<file path="src/rtl/axi_line_refill.sv">
// Cache line refill engine: one AXI INCR burst per miss, line returned whole.
// Ports: miss_* in, refill_* out, bus_req/bus_grnt arbiter, AR/R AXI channels.
module axi_line_refill #(
  parameter int         LINE_WORDS = 8,
  parameter logic [3:0] ID         = 4'd0
) (
  input  logic                     clk,
  input  logic                     rst_n,
  input  logic                     miss_valid,
  input  logic [31:0]              miss_addr,
  output logic                     miss_ready,
  output logic                     refill_valid,
  output logic [32*LINE_WORDS-1:0] refill_data,
  output logic                     refill_err,
  output logic                     bus_req,
  input  logic                     bus_grnt,
  output logic [3:0]               arid,
  output logic [31:0]              araddr,
  output logic [3:0]               arlen,
  output logic [2:0]               arsize,
  output logic [1:0]               arburst,
  output logic [1:0]               arlock,
  output logic [3:0]               arcache,
  output logic [2:0]               arprot,
  output logic                     arvalid,
  input  logic                     arready,
  input  logic [3:0]               rid,
  input  logic [31:0]              rdata,
  input  logic [1:0]               rresp,
  input  logic                     rlast,
  input  logic                     rvalid,
  output logic                     rready
);

  localparam int          CW    = $clog2(LINE_WORDS);
  localparam logic [CW-1:0] LAST = CW'(LINE_WORDS - 1);
  localparam logic [31:0] OMASK = 32'(LINE_WORDS * 4 - 1);

  typedef enum logic [2:0] {
    IDLE, REQ, ADDR, DATA, DONE
  } state_e;

  state_e state_q, state_d;

  logic [LINE_WORDS-1:0][31:0] line_q;
  logic [31:0]   addr_q;
  logic [CW-1:0] idx_q;
  logic          full_q;
  logic          err_q;
  logic          accept;
  logic          beat;

  assign accept = (state_q == IDLE) && miss_valid;
  assign beat   = (state_q == DATA) && rvalid;

  always_comb begin
    state_d      = state_q;
    miss_ready   = 1'b0;
    bus_req      = 1'b0;
    arvalid      = 1'b0;
    rready       = 1'b0;
    refill_valid = 1'b0;
    unique case (state_q)
      IDLE: begin
        miss_ready = 1'b1;
        if (miss_valid) state_d = REQ;
      end
      REQ: begin
        bus_req = 1'b1;
        if (bus_grnt) state_d = ADDR;
      end
      ADDR: begin
        bus_req = 1'b1;
        arvalid = 1'b1;
        if (arready) state_d = DATA;
      end
      DATA: begin
        bus_req = 1'b1;
        rready  = 1'b1;
        if (rvalid && rlast) state_d = DONE;
      end
      DONE: begin
        refill_valid = 1'b1;
        state_d      = IDLE;
      end
      default: state_d = IDLE;
    endcase
  end

  always_ff @(posedge clk or negedge rst_n) begin
    if (!rst_n) state_q <= IDLE;
    else        state_q <= state_d;
  end

  // full_q marks that every word slot has been written; later beats
  // are overruns and only raise the error flag.
  always_ff @(posedge clk or negedge rst_n) begin
    if (!rst_n) begin
      line_q <= '0;
      addr_q <= '0;
      idx_q  <= '0;
      full_q <= 1'b0;
      err_q  <= 1'b0;
    end else if (accept) begin
      addr_q <= miss_addr & ~OMASK;
      idx_q  <= '0;
      full_q <= 1'b0;
      err_q  <= 1'b0;
    end else if (beat) begin
      if (rresp != 2'b00 || rid != ID) err_q <= 1'b1;
      if (full_q) begin
        err_q <= 1'b1;
      end else begin
        line_q[idx_q] <= rdata;
        idx_q         <= idx_q + 1'b1;
        if (idx_q == LAST) full_q <= 1'b1;
      end
      if (rlast && !full_q && idx_q != LAST) err_q <= 1'b1;
    end
  end

  assign refill_data = line_q;
  assign refill_err  = err_q;
  assign arid        = ID;
  assign araddr      = addr_q;
  assign arlen       = 4'(LINE_WORDS - 1);
  assign arsize      = 3'b010;
  assign arburst     = 2'b01;
  assign arlock      = 2'b00;
  assign arcache     = 4'b0000;
  assign arprot      = 3'b000;

endmodule

</file>
<file path="config.mk">
export PLATFORM = ihp-sg13g2
export DESIGN_NAME = axi_line_refill
export DESIGN_NICKNAME = d
export VERILOG_FILES = /design/src/rtl/axi_line_refill.sv
export SDC_FILE = /design/constraint.sdc
export NUM_CORES = 1
export LEC_CHECK = 0
export BUFFER_PORTS_ARGS = -buffer_cell sg13g2_buf_2
export CORE_UTILIZATION = 35
export CTS_CLUSTER_SIZE = 6
export DETAILED_ROUTE_END_ITERATION = 16
export SYNTH_ARGS = -nofsm -noshare
export SYNTH_HDL_FRONTEND = slang
export SYNTH_SLANG_ARGS = --single-unit
</file>
<file path="constraint.sdc">
create_clock -name clk -period 1.32 [get_ports clk]
set_clock_uncertainty 0.05 [all_clocks]
set_input_delay 0.132 -clock clk [delete_from_list [all_inputs] [get_ports clk]]
set_output_delay 0.132 -clock clk [all_outputs]
set_load 0.01 [all_outputs]
</file>
# ---- Word-level counts from Yosys, hierarchy flattened
# Index checks and enable logic that the tools add are counted.
dict set report totals {
  out_inout_bits 316
  in_bits 77
  word_cells 72
  register_bits 291
}
dict set report classes {
  magnitude_cmp 2
  reduce_logical 18
  add_sub_neg 1
  n_bitwise 2
  eq_ne 11
  muxes 25
}
# op count
set ops {}
lappend ops {{$bwmux 256} 1}
lappend ops {{$demux 32 s3} 1}
lappend ops {{$mux 32} 1}
lappend ops {{$mux 3} 7}
lappend ops {{$mux 1} 14}
lappend ops {{$pmux 3 s4} 1}
lappend ops {{$reduce_bool 4->1} 2}
lappend ops {{$eq 3x2->1 const B} 2}
lappend ops {{$eq 3x3->1 const B} 2}
lappend ops {{$logic_and 1x1->1} 6}
lappend ops {{$ne 2x2->1 const B} 3}
lappend ops {{$lt 3x4->1 const B} 1}
lappend ops {{$ne 2x1->1 const B} 2}
lappend ops {{$reduce_and 2->1} 2}
lappend ops {{$reduce_and 4->1} 1}
lappend ops {{$reduce_bool 2->1} 2}
lappend ops {{$add 3x1->3 const B} 1}
lappend ops {{$eq 3x1->1 const B} 1}
lappend ops {{$ge 3x1->1 const B} 1}
lappend ops {{$logic_not 3->1} 1}
lappend ops {{$ne 3x3->1 const B} 1}
lappend ops {{$reduce_and 3->1} 1}
lappend ops {{$reduce_or 3->1} 1}
lappend ops {{$not 1->1} 2}
lappend ops {{2 further kinds} 2}

# ---- Longest topological paths before layout
# Gate-level depths: netlist of run 1.
dict set report logic_depth {
  depth_word 7
  ltp_mapped 8
  depth_no_buf 4
}

# ---- Worst setup path after synthesis of run 1
# Ideal clock, no wire load.
dict set report synth_timing {
  kind {flip-flop to flip-flop}
  start {register state_q[2]}
  end {register line_q, in the netlist refill_data[32]}
  path_stages_with_launch 9
  t_arrival_ps 1191
  synth_period_minus_slack_ps 1363
  setup_slack_ps -43
  setup_time_ps 122
  path_buffers 4
  t_required_ps 1148
  cell_sequence {dfrbpq_1 -> buf_8 -> nand3b_1 -> buf_4 -> or3_1 -> buf_4 -> nor3_2 -> buf_8 -> mux2_1}
}
dict set report synth_via {
  elab_chain_cells 4
  elab_cells_between_ends 6
  classes_between {eq/ne: 1; bitwise: 1; reduce/logical: 4}
}
# item line
set synth_rtl {}
lappend synth_rtl {{from (decl)} 43} ;# state_e state_q, state_d;
lappend synth_rtl {{from (signal assigned)} 92} ;# else state_q <= state_d;
lappend synth_rtl {{$logic_not 3->1} 53} ;# assign accept = (state_q == IDLE) && miss_valid;
lappend synth_rtl {{$logic_and 1x1->1} 53}
lappend synth_rtl {{$not 1->1 (no line)} --}
lappend synth_rtl {{$reduce_and 3->1 (no line) *} --}
lappend synth_rtl {{to (signal, indexed assignment)} 114} ;# line_q[idx_q] <= rdata;
lappend synth_rtl {{to (decl)} 45} ;# logic [LINE_WORDS-1:0][31:0] line_q;
# Every way passes the cells marked *; elsewhere a longest branch is shown, timed or not.
# A chain may end at the register's enable or synchronous reset.

# ---- Final worst setup path of run 1
dict set report layout_timing {
  start {register state_q[0]}
  end {register line_q, in the netlist refill_data[169]}
}
# Same word-level chain as after synthesis.

==> results of run 1 <==
## worst paths after layout
kind	start	to	slack [ns]	depth (start not counted)
min	rdata[14]	refill_data[238]$_DFFE_PN0P_	0.04	2
max reg2reg	state_q[0]$_DFFE_PN0P_	refill_data[169]$_DFFE_PN0P_	0.02	7
min in group asynchronous	rst_n	refill_data[77]$_DFFE_PN0P_	0.13	3
min reg2reg	refill_err$_DFFE_PN0P_	refill_err$_DFFE_PN0P_	0.26	2
max in group asynchronous	rst_n	refill_data[71]$_DFFE_PN0P_	0.67	5
max	state_q[0]$_DFFE_PN0P_	refill_data[169]$_DFFE_PN0P_	0.02	7
## kinds of logic (layout without fill, tap and decap cells)
| group | after synthesis | count (layout) | synth area share |
|---|---|---|---|
| flops | 291 | 291 | 0.684 |
| mux | 284 | 284 | 0.247 |
| buf+inv | 101 | 651 | 0.0435 |
| simple gates | 40 | 40 | 0.0193 |
| compound gates | 8 | 8 | 0.00348 |
| other cells | 2 | 27 | 0.000697 |
| xor+xnor | 2 | 2 | 0.00139 |
## layout make-up
| type | instances | share of cell area |
|---|---|---|
| clock buffers | 66 | 0.0933 |
| inverters | 5 | 0.000914 |
| multi-input cells | 334 | 0.190 |
| flip-flops and latches | 291 | 0.479 |
| tie cells | 27 | 0.00658 |
| repair buffers | 580 | 0.230 |
## cell usage in the layout (no fill, tap or decap), drive strengths merged, types with 2 or more instances in the layout
master       count
nand2b           3
buf            588
dlygate4sd3     58
nor4             3
or3              2
nand2            5
nor2            12
o21ai            5
inv              5
tielo           22
dfrbpq         291
nor3             8
a21oi            3
and2             4
nand3            2
mux2           284
tiehi            5
## per-stage QoR
step	power (mW)	instance area (um^2)	util	setup TNS (ns)	hold WS, ns
after floorplan	19.1	21000	-	-1.56	0.169
after global placement	22.1	25000	0.424	-2.07	0.251
after detailed placement	22.2	25000	0.424	-1.55	0.251
after CTS	31.9	28800	0.489	-0.0474	0.00495
after global routing	33.1	29800	0.506	-7.64	0.00479
final	32.0	29800	0.506	0	0.0365
## power by group
part	internal (mW)	switching, mW
clock	6.66	2.91
combinational	3.36	2.45
sequential	15.6	1.00
## critical path, stage by stage (launching register included)
cell      delay, ns
dfrbpq_2       0.18
nand3b_1       0.16
or3_1          0.22
buf_1          0.09
nor2_2         0.11
buf_8          0.12
buf_16         0.08
mux2_1         0.16
## routing by layer
| metal | track usage | vias to the layer above |
|---|---|---|
| Metal5 | 0 | - |
| Metal4 | 0 | 0 |
| Metal3 | 0.131 | 54 |
| Metal2 | 0.191 | 3476 |
| Metal1 | - | 3843 |
## what timing repair did
item	CTS	global route
endpoints found under the setup margin	63	213
gates resized for setup	4	61
pin swaps	4	6
endpoints found under the hold margin	182	8
cloned	0	0
setup buffers	8	31
hold buffers	56	2
## registers in the layout, indices dropped and copies added (netlist names)
register,cells
araddr,27
full_q,1
idx_q,3
refill_data,256
refill_err,1
state_q,3
==> impl_metrics.ini, run 1 <==
[run_status]
outcome = finished clean

[sta]
setup_slack_ns = 0.0151
fmax_mhz = 766
report.final.setup_viol = 0
period_needed_ns = 1.30
slew_headroom = 0.903
worst_pin_slew_ns = 0.242
hold_viol = 0
finalCritPeriodShare = 0.989
rsz0062_at_grt = true
drv_fanout = 0
drv_slew = 0

[cts]
cts_max_level = 3
root_buffer = buf_8
numCtsBuffers = 58
clk_latency_ns = 0.33
cts.sinks = 291
clockBufferDepth = 3
tritoncts = built
cts.clk_slew.worst_paths_ns = 0.02

[pwr]
ir_worst_vdd_v = 0.0118
p_per_area_nw_per_um2 = 1070
p_leak_nw = 2130

[place]
dp_hpwl_um = 36800
io_buffers = 360
pre_cts_ws_ns = -0.0439
placed_cells = 1141
gp_congestion = 0.573

[cells_and_area]
final_net_count = 1374
multiInputGateArea_um2 = 5660
n_fill_cell = 3014
drive_gt1_frac = 0.404
seqCellArea_um2 = 14300
insertedDiodeCount = 0
area_delta_synth_final_pct = 42.9
layout.cells.non_filler = 1303

[route]
wl_metal2_um = 26600
drc_errors = 0
wl_per_cell_um = 37.8
drtIter0Drc = 318
route.metal3.wl_um = 22300
routed_wl_um = 49200
top_layer = Metal4
via_per_inst = 5.66
ant_nets = 0
dr.pass1.iters = 4
route.metal4.wl_um = 315
vias = 7373

[floorplanning]
taps = 0
dieArea_um2 = 77800
die_x_um = 279
io_pins = 393
rows = 64
die_y_um = 279
core_area_um2 = 58900
start_util = 0.354

[yosys]
synth_area_leaders = dfrbpq_1 68%, mux2_1 25%, buf_1 2.3%, buf_2 0.91%, buf_8 0.91%
ys.flop_type = dfrbpq_1
syn_avg_cell_area_um2 = 28.6
synth.largest_area_cell = dfrbpq_1
yosys.cell_count.top_type = dfrbpq_1
netlist_top_cells_count = 291 x dfrbpq_1, 284 x mux2_1, 65 x buf_1
ys_seq_elements = 291
seq_area_frac_synth = 0.684
ys_types = 25
syn_area_um2 = 20800
synth_cells = 728
yosysTopAreaCellShare = 0.684
yosysWarnings = 1

[worst_setup_path]
worst_setup_path_start_kind = register
worstPathArrival_ns = 1.45
critical_path_class = reg2reg
crit_path_end_kind = register
crit_required_ns = 1.47
critPathMaxFanout = 8

[run]
maxCapViolations = 0

[grt]
track_usage = 0.0793
grt_max_degree = 9
grt-ovfl-total = 0
antenna_found_initial = 0
grt_pass1_wl_um = 69200
first_global_vias = 8192

[min_path]
hold_path_class = in2reg
No activity file was read; power rests on OpenSTA's default activity.
==> inputs of run 2 (changes only) <==
BUFFER_PORTS_ARGS = default   (was -buffer_cell sg13g2_buf_2)
CORE_UTILIZATION = 45   (was 35)
DONT_BUFFER_PORTS = 1   (was default)
PLACE_DENSITY = 0.66   (was default)
==> impl_metrics.ini, run 2 (synthesized netlist as in run 1, its figures left out) <==
[floorplanning]
die_y_um = 250
die_x_um = 250
taps = 0
core_area_um2 = 45400
io_pins = 393
start_util = 0.459
dieArea_um2 = 62600
rows = 56

[cells_and_area]
layout.cells.non_filler = 904
final_common_cell = dfrbpq_1
mostFrequentLayoutCells = 291 x dfrbpq_1, 284 x mux2_1, 81 x buf_16, 68 x dlygate4sd3_1, 43 x buf_8
seqCellArea_um2 = 14300
drive_gt1_frac = 0.163
n_fill_cell = 1965
area_delta_synth_final_pct = 26.7
multiInputGateArea_um2 = 5670
final_net_count = 975
insertedDiodeCount = 0
largest_reg_flops = 256
final_util = 0.581

[worst_setup_path]
worst_setup_path_start_kind = register
critPathMaxFanout = 8
crit_required_ns = 1.47
crit_path_end_kind = register
rrSetupSlack_ns = -0.04
worstPathArrival_ns = 1.51
rr_worst_depth = 8
critical_path_class = reg2reg
r2r_start = state_q[2]$_DFFE_PN0P_
reg2reg_to = refill_data[116]$_DFFE_PN0P_

[pwr]
p_per_area_nw_per_um2 = 1140
swShare = 0.194
p_switching_mw = 5.87
combPwrFrac = 0.099
seq_power_share = 0.585
finalPower_mw = 30.2
power_frac_clock = 0.316
p_int_mw = 24.3
ir_worst_vdd_v = 0.00861
p_leak_nw = 1490

[grt]
grt_max_degree = 273
grt_pass1_wl_um = 62200
antenna_found_initial = 0
track_usage = 0.0903
first_global_vias = 6550
grt-ovfl-total = 0

[sta]
hold_viol = 53
period_needed_ns = 1.36
drv_fanout = 0
worst_pin_slew_ns = 0.329
rsz0062_at_grt = true
whs_ns = -0.115
report.final.setup_viol = 67
fmax_mhz = 736
slew_headroom = 0.869
drv_slew = 0
setup_slack_ns = -0.0381
finalCritPeriodShare = 1.03

[route]
routed_wl_um = 44500
via_per_inst = 6.79
route.metal4.wl_um = 391
dr.pass1.iters = 4
vias = 6141
drtIter0Drc = 284
wl_per_cell_um = 49.2
ant_nets = 0
route.metal3.wl_um = 20400
wl_metal2_um = 23700
drc_errors = 0

[cts]
cts.sinks = 291
numCtsBuffers = 58
clk_latency_ns = 0.32
tritoncts = built
clockBufferDepth = 3
root_buffer = buf_8
cts.clk_slew.worst_paths_ns = 0.02
cts_max_level = 3
holdBufCountCts = 68

[run_status]
outcome = finished with violations
failed_checks = negative hold slack, negative setup slack

[min_path]
min_from = rdata[29]
min_path_cells = 1
hold_path_class = in2reg
min_to = refill_data[189]$_DFFE_PN0P_

[place]
io_buffers = 0
gp_congestion = 0.611
placed_cells = 719
dp_hpwl_um = 31800

[run]
maxCapViolations = 0
## run 2: cell types whose count changed in the layout (fill, tap and decap cells not counted), sizes merged
cell,delta
dlygate4sd3,+10
buf,-409
## run 2: worst max path at each step
stage	start	to	slack (ns)	depth (start not counted)
after global placement	state_q[2]$_DFFE_PN0P_	refill_data[22]$_DFFE_PN0P_	-0.01	6
after global routing	state_q[2]$_DFFE_PN0P_	refill_data[125]$_DFFE_PN0P_	-0.10	8
after detailed placement	state_q[2]$_DFFE_PN0P_	refill_data[73]$_DFFE_PN0P_	-0.09	6
after floorplan	state_q[2]$_DFFE_PN0P_	refill_data[32]$_DFFE_PN0P_	-0.04	8
final	state_q[2]$_DFFE_PN0P_	refill_data[116]$_DFFE_PN0P_	-0.04	8
after CTS	state_q[2]$_DFFE_PN0P_	refill_data[61]$_DFFE_PN0P_	-0.03	7
## run 2: metrics by stage
step | TNS [ns] | setup slack, ns | cell area (um^2) | hold WS (ns)
3_5_place_dp | -5.35 | -0.0887 | 21300 | 0.183
5_1_grt | -12.95 | -0.102 | 26400 | -0.157
6_report | -1.00 | -0.0381 | 26400 | -0.115
2_1_floorplan | -1.56 | -0.0430 | 21000 | 0.169
3_3_place_gp | -0.168 | -0.0117 | 21300 | 0.175
4_1_cts | -0.930 | -0.0338 | 25600 | -0.145
## run 2: final cells by class
class,instances,area share
sequential,291,0.540
multi-input combinational,334,0.215
timing repair buffer,181,0.132
clock buffer,66,0.105
tie,27,0.00742
inverter,5,0.00103
## run 2: repair_timing
item | CTS | global route
setup buffers | 20 | 28
gates resized for setup | 18 | 39
setup endpoints to repair | 160 | 233
endpoints found under the hold margin | 311 | 8
pin swaps | 7 | 9
## run 2: power groups by stage
| stage | logic, mW | clock network (mW) | registers [mW] |
|---|---|---|---|
| 6_report | 3.00 | 9.53 | 17.7 |
| 5_1_grt | 3.22 | 9.90 | 18.0 |
| 4_1_cts | 2.82 | 9.56 | 17.7 |
| 3_5_place_dp | 2.50 | 0 | 17.8 |
| 3_3_place_gp | 2.36 | 0 | 17.8 |
| 2_1_floorplan | 2.21 | 0 | 16.9 |
## run 2: worst max-delay path: stages, from the launching register on
cell and delay [ns]:
dfrbpq_1 0.17, nand3b_1 0.12, buf_4 0.11, or3_1 0.20, buf_1 0.10, nor2_2 0.11
buf_8 0.13, buf_16 0.08, mux2_1 0.16
## run 2: layer usage
layer	vias to the layer above	global-route usage	share of wire
Metal5	-	0	0
Metal4	0	0.000835	0.0088
Metal2	3012	0.217	0.53
Metal1	3062	-	-
Metal3	67	0.150	0.46
